<file path="src/rtl/counter_updown_mod.sv">
// counter_updown_mod: parametrised synchronous up/down modulo counter.
//
// Counts over 0..MODULUS-1 in either direction, with a count enable, a synchronous
// parallel load (clamped to MODULUS-1), and a combinational terminal-count output.
// Stages cascade by driving the next stage's en from this stage's tc.
//
// Optional feature macro: COUNTER_UDM_SAT_EN
//   When defined, adds the sat port. With sat=1, an enabled edge at the terminal
//   value holds the count instead of wrapping. When undefined, the counter always
//   wraps and no saturation logic exists.
//
// Parameters:
//   WIDTH     counter width in bits (1..16)
//   MODULUS   number of states (2..2^WIDTH)
//   RESET_VAL value forced by reset (< MODULUS)
//
// Ports:
//   clk    in   rising-edge clock
//   reset  in   asynchronous active-high reset, forces o = RESET_VAL
//   en     in   count enable, one step per enabled edge
//   dir    in   1 = count up, 0 = count down
//   load   in   synchronous load of d, wins over en
//   d      in   load value [WIDTH-1:0]
//   sat    in   saturate instead of wrap (only with COUNTER_UDM_SAT_EN)
//   o      out  registered count [WIDTH-1:0]
//   tc     out  terminal count, combinational from o, en, dir, load

module counter_updown_mod #(
  parameter int unsigned WIDTH     = 4,
  parameter int unsigned MODULUS   = 16,
  parameter int unsigned RESET_VAL = 0
) (
  input  logic             clk,
  input  logic             reset,
  input  logic             en,
  input  logic             dir,
  input  logic             load,
  input  logic [WIDTH-1:0] d,
`ifdef COUNTER_UDM_SAT_EN
  input  logic             sat,
`endif
  output logic [WIDTH-1:0] o,
  output logic             tc
);

  // MODULUS may equal 2^WIDTH, so MODULUS-1 always fits in WIDTH bits.
  localparam logic [WIDTH-1:0] MaxVal = WIDTH'(MODULUS - 1);
  localparam logic [WIDTH-1:0] RstVal = WIDTH'(RESET_VAL);

  logic [WIDTH-1:0] count_q, count_d;
  logic             at_max, at_zero, at_term;
  logic             d_in_range;

  // Explicit compares keep non-power-of-two moduli identical to power-of-two ones.
  assign at_max  = (count_q == MaxVal);
  assign at_zero = (count_q == '0);
  assign at_term = dir ? at_max : at_zero;

  // Compare in 32 bits so MODULUS = 2^WIDTH does not truncate to zero.
  assign d_in_range = (32'(d) < MODULUS);

  assign tc = en & ~load & at_term;

  always_comb begin
    count_d = count_q;
    if (load) begin
      count_d = d_in_range ? d : MaxVal;
    end else if (en) begin
      if (at_term) begin
`ifdef COUNTER_UDM_SAT_EN
        if (sat) begin
          count_d = count_q;
        end else begin
          count_d = dir ? '0 : MaxVal;
        end
`else
        count_d = dir ? '0 : MaxVal;
`endif
      end else begin
        count_d = dir ? (count_q + WIDTH'(1)) : (count_q - WIDTH'(1));
      end
    end
  end

  always_ff @(posedge clk or posedge reset) begin
    if (reset) begin
      count_q <= RstVal;
    end else begin
      count_q <= count_d;
    end
  end

  assign o = count_q;

endmodule

</file>
<file path="config.mk">
export PLATFORM = ihp-sg13g2
export DESIGN_NAME = counter_updown_mod
export DESIGN_NICKNAME = d
export VERILOG_FILES = /design/src/rtl/counter_updown_mod.sv
export SDC_FILE = /design/constraint.sdc
export NUM_CORES = 1
export LEC_CHECK = 0
export BUFFER_PORTS_ARGS = -buffer_cell sg13g2_buf_2
export CAP_MARGIN = 10
export CORE_AREA = 24 24 87 90
export DETAILED_ROUTE_END_ITERATION = 6
export DIE_AREA = 0 0 111 114
export SLEW_MARGIN = 20
export SYNTH_ARGS = -nofsm -noshare
export SYNTH_HDL_FRONTEND = slang
export SYNTH_SLANG_ARGS = --single-unit
</file>
<file path="constraint.sdc">
create_clock -name clk -period 1.5 [get_ports clk]
set_input_delay 0.15 -clock clk [delete_from_list [all_inputs] [get_ports clk]]
set_output_delay 0.15 -clock clk [all_outputs]
set_load 0.01 [all_outputs]
</file>
==> summary.md, run 1 <==
| Metric | Value |
|---|---|
| CP endpoint kind | output pin |
| Clock buffer depth | 2 |
| Clk sinks | 4 |
| WL Metal2 | between 400 and 500 µm |
| Die H | 114 µm |
| Post-Layout Cell Count | 43 |
| Routed wl Metal3 | 722 µm |
| Max reg flops | 4 |
| Crit-path max FO | 7 |
| Worst Path Required | roughly 1.4 ns |
| Syn Area/Cell | approximately 17 µm² |
| Post-DR wirelength/cell | between 20 and 30 µm |
| Vias in the first global route | 266 |
| 1st-iter DRT viols | 14 |
| Setup WS post-layout | between 0.3 and 0.4 ns |
| Pre-CTS WS | 0.5515 ns |
| Core ar. | 3803 µm² |
| Number of remaining DRC errors | 0 |
| Setup Buffers After CTS | 0 |
| Hold Crit Class | primary input to register |
| Placed cells | 40 |
| WP data arrival | approximately 0.95 ns |
| Slew Limit Fails | 0 |
| Ys Warns | 1 |
| Initial antenna violation count | 0 |
| Final Hold Vio Count | 0 |
| CTS tree | done |
| Count of nets after finishing | 54 |
| Part of the cycle the worst path needs | 73.57% |
| RSZ-0062 raised after global routing | no |
| Final number of setup-violating endpoints | 0 |
| ANT nets after route | 0 |
| CTS root buf | buf_2 |
| H-tree depth | 1 |
| Clock skew | 0.0003565 ns |
| Register area share after synthesis | between 40 and 50% |
| DRT Wirelength | between 1000 and 1500 µm |
| Share of cells above drive strength 1 | approximately two fifths |
| Pre-Repair DR Iteration Count | 2 |
| Worst-path clk slew | 0.03 ns |
| Fmax | 906.2 MHz |
| PortBufs | 13 |
| Top Ports | 14 |
| CP Class | register to output pin |
| First-pass GRT wire length | between 1500 and 2000 µm |
| Layout area overhead | 32.00% |
| Largest net degree at the start of global routing | 9 |
| Rows | 16 |
| Slew headroom | 93.66% |
| Die W | 111 µm |
| Worst skew pair latency | 0.13 ns |
| Quantity of gates resized following cts | 0 |
| Peak VDD IR | around 3400 µV |
| Reg-to-reg slack, setup | 0.66 ns |
| Pwr Density | ~500 nW/µm² |
| Mapped Nets | 36 |
| Syn Inst Count | 27 |
| Startpoint Class | register |
| Final Critical Period | roughly 1.1 ns |
| Via Count | between 200 and 250 |
| Via-to-Cell Ratio | around 5.5 |
| Pleak | around 200 nW |
| Fin Setup TNS | 0 ns |
| Status | finished clean |
| CTS Hold Buffers Added | 0 |
| Tot GR Track Use | 1.520% |
| Metal4 Wirelength | 0 µm |
| CTS Buf Count | 3 |
| Max-fanout violation count | 0 |
| N_taps | 0 |
| RD Place Congestion | approximately 0.51 |
| Least-Margin Pin Slew | 0.1590 ns |
| # diodes | 0 |
| Final hold slack | between 0.15 and 0.2 ns |
| Synth Cell Area | about 450 µm² |
| Starting Density | about an eighth |
| Die area | approximately 13000 µm² |
| Yosys reg bits | 4 |
| Gr ovfl total | 0 |
| Max Cap Viol | 0 |
| Synth cell types | 14 |
metal layers:
metal / vias up / GRT usage, % / part of all wire, %
Metal5: - / 0 / 0
Metal4: 0 / 0 / 0
Metal3: 0 / 2.728 / 60
Metal2: 107 / 3.432 / 39
Metal1: 129 / - / -
worst max-delay path, cell delays in order (launching register included):
cell and delay [ns]:
dfrbpq_1 0.23, or4_1 0.25, mux2_2 0.14, nor3_1 0.08, buf_2 0.11
final timing paths:
check | startpoint | to | cells past startpoint
setup / recovery | o[0]$_DFFE_PP0P_ | tc | 4
hold / removal | d[3] | o[3]$_DFFE_PP0P_ | 3
setup reg to reg | o[0]$_DFFE_PP0P_ | o[3]$_DFFE_PP0P_ | 4
hold reg to reg | o[3]$_DFFE_PP0P_ | o[3]$_DFFE_PP0P_ | 2
max in group asynchronous | reset | o[3]$_DFFE_PP0P_ | 2
min in group asynchronous | reset | o[0]$_DFFE_PP0P_ | 2
layout make-up:
type | count | area (µm²)
flip-flops and latches | 4 | 196.0
multi-input cells | 21 | 246.8
repair buffers | 13 | 117.9
inverters | 2 | 10.89
fillers | 293 | 3204
clock buffers | 3 | 27.22
kinds of logic after synthesis:
family,after synthesis,synth area share (%)
and+or+nand+nor,9,18.80
AOI/OAI and AO/OA,5,11.20
xor gates and xnor gates,5,16.00
DFF,4,43.20
muxes,2,8.400
buffers and inverters,2,2.400
report_power, final:
group | internal (mW) | switching (mW)
registers | 0.162 | 0.0128
logic | 0.0330 | 0.0265
clock network | 0.0389 | 0.0259
total | 0.234 | 0.0651
synth_stat cells, drive strengths merged:
master	instances	area, µm²
nor2	1	7.258
nand2	3	21.77
nand4	1	10.89
mux2	2	38.10
dfrbpq	4	196.0
or4	1	14.52
xnor2	4	58.06
and3	1	12.70
a21oi	1	14.52
xor2	1	14.52
o21ai	4	36.29
nor3	2	18.14
inv	2	10.89
through the flow:
stage | instance area, µm² | utilization (%) | power (mW)
after global placement | 571.5 | 15.03 | 0.2356
after CTS | 598.8 | 15.74 | 0.3042
final | 598.8 | 15.74 | 0.2991
after global routing | 598.8 | 15.74 | 0.3193
after floorplan | 453.6 | - | 0.2063
after detailed placement | 571.5 | 15.03 | 0.2377
cell usage in the layout (no fill, tap or decap):
master,Yosys,routed
dfrbpq_1,4,4
nor3_1,2,2
o21ai_1,4,4
and3_1,1,1
xor2_1,1,1
or4_1,1,1
inv_1,2,2
a21oi_2,1,1
mux2_2,1,1
buf_2,0,16
nand4_1,1,1
nor2_1,1,1
nand2_1,3,3
xnor2_1,4,4
mux2_1,1,1
Note: power is estimated with default switching activity, not from simulation.
==> run 2: changes to the inputs <==
==> constraint.sdc (replaced) <==
create_clock -name clk -period 1.1 [get_ports clk]
set_input_delay 0.11 -clock clk [delete_from_list [all_inputs] [get_ports clk]]
set_output_delay 0.11 -clock clk [all_outputs]
set_load 0.01 [all_outputs]
==> summary.md, run 2 (synthesis results as in run 1) <==
| Metric | Value |
|---|---|
| Setup WS post-layout | 0.08615 ns (was 0.3964 ns) |
| CTS Buf Count | 3 (unchanged) |
| Int Pwr | 323.0 µW (was 233.7 µW) |
| Slew Limit Fails | 0 (unchanged) |
| Reg2reg start | o[0]$_DFFE_PP0P_ (unchanged) |
| Final Hold Vio Count | 0 (unchanged) |
| Final Critical Period | about 1 ns |
| NetSw | 96.23 µW (was 65.15 µW) |
| Max Cap Viol | 0 (unchanged) |
| CTS Hold Buffers Added | 0 (unchanged) |
| Startpoint Class | register (unchanged) |
| Post-Layout Cell Count | 45 (was 43) |
| CTS root buf | buf_2 (unchanged) |
| Initial antenna violation count | 0 (unchanged) |
| Starting Density | 11.93% (unchanged) |
| Slew headroom | 95.35% (was 93.66%) |
| Least-Margin Pin Slew | 0.1167 ns (was 0.1590 ns) |
| Clock group share of total power | 21.7% (about the same) |
| Gr ovfl total | 0 (unchanged) |
| Final hold slack | 0.1373 ns (was 0.1760 ns) |
| H-tree depth | 1 (unchanged) |
| Detailed placement HPWL | ~1100 µm |
| Hold Crit Class | primary input to register (unchanged) |
| Final number of setup-violating endpoints | 0 (unchanged) |
| Largest net degree at the start of global routing | 9 (unchanged) |
| Clock buffer depth | 2 (unchanged) |
| Pleak | 199.3 nW (was 200.4 nW) |
| Total power | 419.4 µW (was 299.1 µW) |
| Peak VDD IR | 2462 µV (was 3357 µV) |
| Fin util | 16.41% (was 15.74%) |
| Die area | 12650 µm² (unchanged) |
| Sequential fraction of design power | 57.9% (was 58.4%) |
| First-pass GRT wire length | 1764 µm (was 1756 µm) |
| Count of nets after finishing | 56 (was 54) |
| DRT Wirelength | 1294 µm (was 1195 µm) |
| Fmax | between 900 and 1000 MHz |
| Die W | 111 µm (unchanged) |
| Sw Ratio | 22.94% (was 21.78%) |
| Number of remaining DRC errors | 0 (unchanged) |
| Max reg flops | 4 (unchanged) |
| Crit path capture | tc (unchanged) |
| Logic pwr share | 20.4% (was 19.9%) |
| R2R cell count | 5 (was 4) |
| PortBufs | 13 (unchanged) |
| 1st-iter DRT viols | 49 (was 14) |
| Die H | 114 µm (unchanged) |
| Reg-to-reg slack, setup | 0.19 ns (was 0.66 ns) |
| Clock skew | 0.001509 ns (was 0.0003565 ns) |
| R2R Path End | o[3]$_DFFE_PP0P_ (unchanged) |
| Layout area overhead | 37.60% (was 32.00%) |
| Share of cells above drive strength 1 | 46.67% (was 41.86%) |
| Status | finished clean (unchanged) |
| N_taps | 0 (unchanged) |
| Pwr Density | 672.0 nW/µm² (was 499.5 nW/µm²) |
| WP data arrival | 0.90 ns (was 0.95 ns) |
| Placement-stage cell area | 571.5 µm² (unchanged) |
| CP Class | register to output pin (unchanged) |
| RSZ-0062 raised after global routing | no (unchanged) |
| # diodes | 0 (unchanged) |
| Worst-path clk slew | 0.03 ns (about the same) |
| Part of the cycle the worst path needs | between 90% and 100% |
| Max-fanout violation count | 0 (unchanged) |
| Crit-path max FO | 7 (unchanged) |
| Top Ports | 14 (unchanged) |
| Tot GR Track Use | 1.504% (was 1.520%) |
| ANT nets after route | 0 (unchanged) |
| Via Count | 249 (was 236) |
| CP endpoint kind | output pin (unchanged) |
| Post-route cell area | 624.2 µm² (was 598.8 µm²) |
| HP Start | d[0] (was d[3]) |
| Rows | 16 (unchanged) |
| Vias in the first global route | 252 (was 266) |
| Placed cells | 40 (unchanged) |
| Via-to-Cell Ratio | 5.533 (was 5.488) |
| CTS tree | done (unchanged) |
| Pre-Repair DR Iteration Count | 4 (was 2) |
| RD Place Congestion | 0.5076 (was 0.5086) |
| Fin Setup TNS | 0 ns (unchanged) |
| Core ar. | 3803 µm² (unchanged) |
| Clk sinks | 4 (unchanged) |
| Most frequent cells in the layout | buf_2 (16), o21ai_1 (4), xnor2_1 (4) (was buf_2 (16), o21ai_1 (4), xnor2_1 (4), dfrbpq_1 (4), nand2_1 (3)) |
| Post-DR wirelength/cell | 28.76 µm (was 27.79 µm) |
| Pre-CTS WS | 0.1625 ns (was 0.5515 ns) |
| Worst Path Required | 0.99 ns (was 1.35 ns) |
| Commonest non-fill, non-tap cell in the layout | buf_2 (unchanged) |
| Critical Path Source | o[0]$_DFFE_PP0P_ (unchanged) |
| Worst skew pair latency | 0.14 ns (was 0.13 ns) |
run 2: cell types whose count changed in the layout (fill, tap and decap cells not counted):
cell,before,now
nor3_2,0,1
nor3_1,2,1
buf_1,0,2
dfrbpq_2,0,2
dfrbpq_1,4,2
run 2: layout make-up:
class	count	area (µm²)
fill	294	3179
multi-input combinational	21	254.0
sequential	4	199.6
timing repair buffer	15	132.5
clock buffer	3	27.22
inverter	2	10.89
run 2: timing repair:
item	4_1_cts	5_1_grt
setup buffers	0	2
gates resized for setup	0	3
endpoints found under the setup margin	0	1
run 2: layer usage:
metal	wire length (µm)	global-route usage, %	vias to the layer above
Metal1	-	-	135
Metal2	539	3.587	109
Metal3	744	2.558	5
Metal4	11	0	0
Metal5	0	0	-
run 2: worst min path at each step:
stage          cells after the start                to
3_5_place_dp                       3  o[0]$_DFFE_PP0P_
3_3_place_gp                       3  o[3]$_DFFE_PP0P_
5_1_grt                            3  o[3]$_DFFE_PP0P_
4_1_cts                            3  o[0]$_DFFE_PP0P_
6_report                           3  o[0]$_DFFE_PP0P_
2_1_floorplan                      1  o[0]$_DFFE_PP0P_
run 2: power by group through the flow:
stage | clock [mW] | combinational [mW] | sequential (mW)
after floorplan | 0 | 0.0404 | 0.241
after global placement | 0 | 0.0828 | 0.238
after detailed placement | 0 | 0.0843 | 0.240
after CTS | 0.0916 | 0.0850 | 0.239
after global routing | 0.102 | 0.0974 | 0.245
final | 0.0910 | 0.0857 | 0.243
run 2: critical path: stages (launching register included):
cell      delay (ns)
dfrbpq_2        0.22
or4_1           0.23
mux2_2          0.15
nor3_2          0.07
buf_2           0.10
==> run 3: changes to the inputs <==
--- a/config.mk
+++ b/config.mk
@@ -5,8 +5,8 @@
 export SDC_FILE = /design/constraint.sdc
 export NUM_CORES = 1
 export LEC_CHECK = 0
+export ABC_AREA = 1
 export BUFFER_PORTS_ARGS = -buffer_cell sg13g2_buf_2
-export CAP_MARGIN = 10
 export CORE_AREA = 24 24 87 90
 export DETAILED_ROUTE_END_ITERATION = 6
 export DIE_AREA = 0 0 111 114
==> summary.md, run 3 <==
| Metric | Value |
|---|---|
| First-pass GRT wire length | 2224 µm (was 1764 µm) |
| CTS Hold Buffers Added | 0 (unchanged) |
| Crit path max-delay family | flip-flops (was simple AND/OR/NAND/NOR gates) |
| Pleak | 192.3 nW (was 199.3 nW) |
| 1st-iter DRT viols | 50 (was 49) |
| Via Count | 336 (was 249) |
| Initial antenna violation count | 0 (unchanged) |
| Synth area leader | dfrbpq_1 (unchanged) |
| Rows | 16 (unchanged) |
| PortBufs | 13 (unchanged) |
| Max reg flops | 4 (unchanged) |
| Yosys reg bits | 4 (unchanged) |
| CTS tree | done (unchanged) |
| Most frequent cells in the layout | buf_2 (16), nand2_1 (11), nand3_1 (6) (was buf_2 (16), o21ai_1 (4), xnor2_1 (4)) |
| Worst-path clk slew | 0.03 ns (about the same) |
| Synth cell types | 17 (was 14) |
| Die H | 114 µm (unchanged) |
| WP data arrival | 0.82 ns (was 0.90 ns) |
| Most common cell in the synthesized netlist | nand2_1 |
| Startpoint Class | register (unchanged) |
| Count of nets after finishing | 73 (was 56) |
| Vias in the first global route | 377 (was 252) |
| Crit-path slowest cell | dfrbpq_1 (was or4_1) |
| Synth top cells by count | nand2_1 (11), nand3_1 (6), nand2_2 (5) (was dfrbpq_1 (4), o21ai_1 (4), xnor2_1 (4)) |
| Synth area leaders | dfrbpq_1 (34%), nand2_1 (14%), nand2_2 (9.4%) (was dfrbpq_1 (43%), xnor2_1 (13%), o21ai_1 (8.0%)) |
| Worst path bufs/invs | 2 (was 1) |
| Number of remaining DRC errors | 0 (unchanged) |
| Metal4 Wirelength | 0 µm (was 11 µm) |
| CTS Buf Count | 3 (unchanged) |
| Syn Area/Cell | 12.58 µm² (was 16.80 µm²) |
| Prevailing post-synth register cell | dfrbpq_1 (unchanged) |
| Total power | 428.3 µW (was 419.4 µW) |
| Max-fanout violation count | 0 (unchanged) |
| Core ar. | 3803 µm² (unchanged) |
| Post-route cell area | 723.9 µm² (was 624.2 µm²) |
| Synth top area share | 33.86% (was 43.20%) |
| Hold Crit Class | primary input to register (unchanged) |
| Worst skew pair latency | 0.14 ns (about the same) |
| Pre-Repair DR Iteration Count | 4 (unchanged) |
| Largest net degree at the start of global routing | 8 (was 9) |
| Least-Margin Pin Slew | 0.1653 ns (was 0.1167 ns) |
| Synth Cell Area | 578.8 µm² (was 453.6 µm²) |
| Clk sinks | 4 (unchanged) |
| Pwr Density | 591.6 nW/µm² (was 672.0 nW/µm²) |
| Register area share after synthesis | 33.86% (was 43.20%) |
| N_taps | 0 (unchanged) |
| CP endpoint kind | output pin (unchanged) |
| H-tree depth | 1 (unchanged) |
| Final Critical Period | 0.9313 ns (was 1.014 ns) |
| Top Ports | 14 (unchanged) |
| CTS root buf | buf_2 (unchanged) |
| Fmax | 1074 MHz (was 986.3 MHz) |
| CP Class | register to output pin (unchanged) |
| # diodes | 0 (unchanged) |
| Detailed placement HPWL | 1217 µm (was 1053 µm) |
| RD Place Congestion | 0.5094 (was 0.5076) |
| Layout area overhead | 25.08% (was 37.60%) |
| CP max stage delay | 0.23 ns (about the same) |
| Setup WS post-layout | 0.1687 ns (was 0.08615 ns) |
| Critical path cell sequence | inv_1 -> nor3_1 -> nand4_1 -> o21ai_1 -> buf_2 (was or4_1 -> mux2_2 -> nor3_2 -> buf_2) |
| Pre-CTS WS | 0.3171 ns (was 0.1625 ns) |
| Die area | 12650 µm² (unchanged) |
| Final Hold Vio Count | 0 (unchanged) |
| Ys Warns | 1 (unchanged) |
| Syn Inst Count | 46 (was 27) |
| Crit-path max FO | 5 (was 7) |
| Share of cells above drive strength 1 | 40.32% (was 46.67%) |
| Final number of setup-violating endpoints | 0 (unchanged) |
| Slew headroom | 93.41% (was 95.35%) |
| Routed wl Metal3 | 700 µm (was 744 µm) |
| Quantity of gates resized following cts | 0 (unchanged) |
| Setup Buffers After CTS | 0 (unchanged) |
| Fin util | 19.04% (was 16.41%) |
| RSZ-0062 raised after global routing | no (unchanged) |
| Tot GR Track Use | 1.717% (was 1.504%) |
| Clock buffer depth | 2 (unchanged) |
| Worst Path Required | 0.99 ns (about the same) |
| Starting Density | 15.22% (was 11.93%) |
| Gr ovfl total | 0 (unchanged) |
| Max Cap Viol | 0 (unchanged) |
| Status | finished clean (unchanged) |
| WL Metal2 | 710 µm (was 539 µm) |
| ANT nets after route | 0 (unchanged) |
| Fin Setup TNS | 0 ns (unchanged) |
| Mapped Nets | 55 (was 36) |
| Peak VDD IR | 3831 µV (was 2462 µV) |
| Commonest non-fill, non-tap cell in the layout | buf_2 (unchanged) |
| Clock skew | 0.001880 ns (was 0.001509 ns) |
| DRT Wirelength | 1410 µm (was 1294 µm) |
| Part of the cycle the worst path needs | 84.67% (was 92.17%) |
| Placement-stage cell area | 696.7 µm² (was 571.5 µm²) |
| Post-DR wirelength/cell | 22.74 µm (was 28.76 µm) |
| Die W | 111 µm (unchanged) |
| Via-to-Cell Ratio | 5.419 (was 5.533) |
| Slew Limit Fails | 0 (unchanged) |
## run 3: cell types whose count changed in the layout (fill, tap and decap cells not counted), sizes merged, moves of 3 or more
cell / before / now
nand2: 3 / 16
nand3: 0 / 6
xnor2: 4 / 0
inv: 2 / 5
nand2b: 0 / 3
o21ai: 4 / 1
## run 3: layer usage
layer / track usage (%) / up-vias / share of wire [%]
Metal1: - / 185 / -
Metal2: 4.011 / 151 / 50
Metal3: 2.984 / 0 / 50
Metal4: 0 / 0 / 0
Metal5: 0 / - / 0
## run 3: cell families (layout without fill, tap and decap cells)
group,Yosys count,count (layout),share of synthesized area (%)
AO/OA/AOI/OAI,4,4,7.825
XOR/XNOR,1,1,2.508
buffers and inverters,5,21,6.897
flip-flops,4,4,33.86
AND/OR/NAND/NOR,32,32,48.91
## run 3: power breakdown
part	switching (mW)	total, mW	internal [mW]
Clock	0.0368	0.0901	0.0531
Sequential	0.0153	0.232	0.216
Combinational	0.0581	0.107	0.0484
## run 3: area by class of cell
class	count	area, µm²
Clock buffer	3	27.22
Multi-Input combinational cell	37	342.9
Inverter	5	39.92
Fill cell	296	3079
Sequential cell	4	196.0
Timing Repair Buffer	13	117.9
## run 3: final timing paths
check                      slack (ns)              from          endpoint  depth (start not counted)
setup / recovery                 0.17  o[0]$_DFFE_PP0P_                tc                          5
max in group asynchronous        0.82             reset  o[0]$_DFFE_PP0P_                          2
hold reg to reg                  0.37  o[2]$_DFFE_PP0P_  o[2]$_DFFE_PP0P_                          2
hold / removal                   0.18              d[0]  o[0]$_DFFE_PP0P_                          3
min in group asynchronous        0.26             reset  o[3]$_DFFE_PP0P_                          2
setup reg to reg                 0.30  o[1]$_DFFE_PP0P_  o[1]$_DFFE_PP0P_                          6
## run 3: worst reg2reg max path, delay by kind of cell (launching register included)
family,cells,stage delay [ns]
and+or+nand+nor,5,0.39
DFF,1,0.25
buffers and inverters,1,0.04
## run 3: through the flow
stage / instances / hold WS, ns
5_1_grt: 62 / 0.1688
3_3_place_gp: 59 / 0.3154
3_5_place_dp: 59 / 0.3139
4_1_cts: 62 / 0.1730
2_1_floorplan: 46 / 0.2370
6_report: 62 / 0.1767
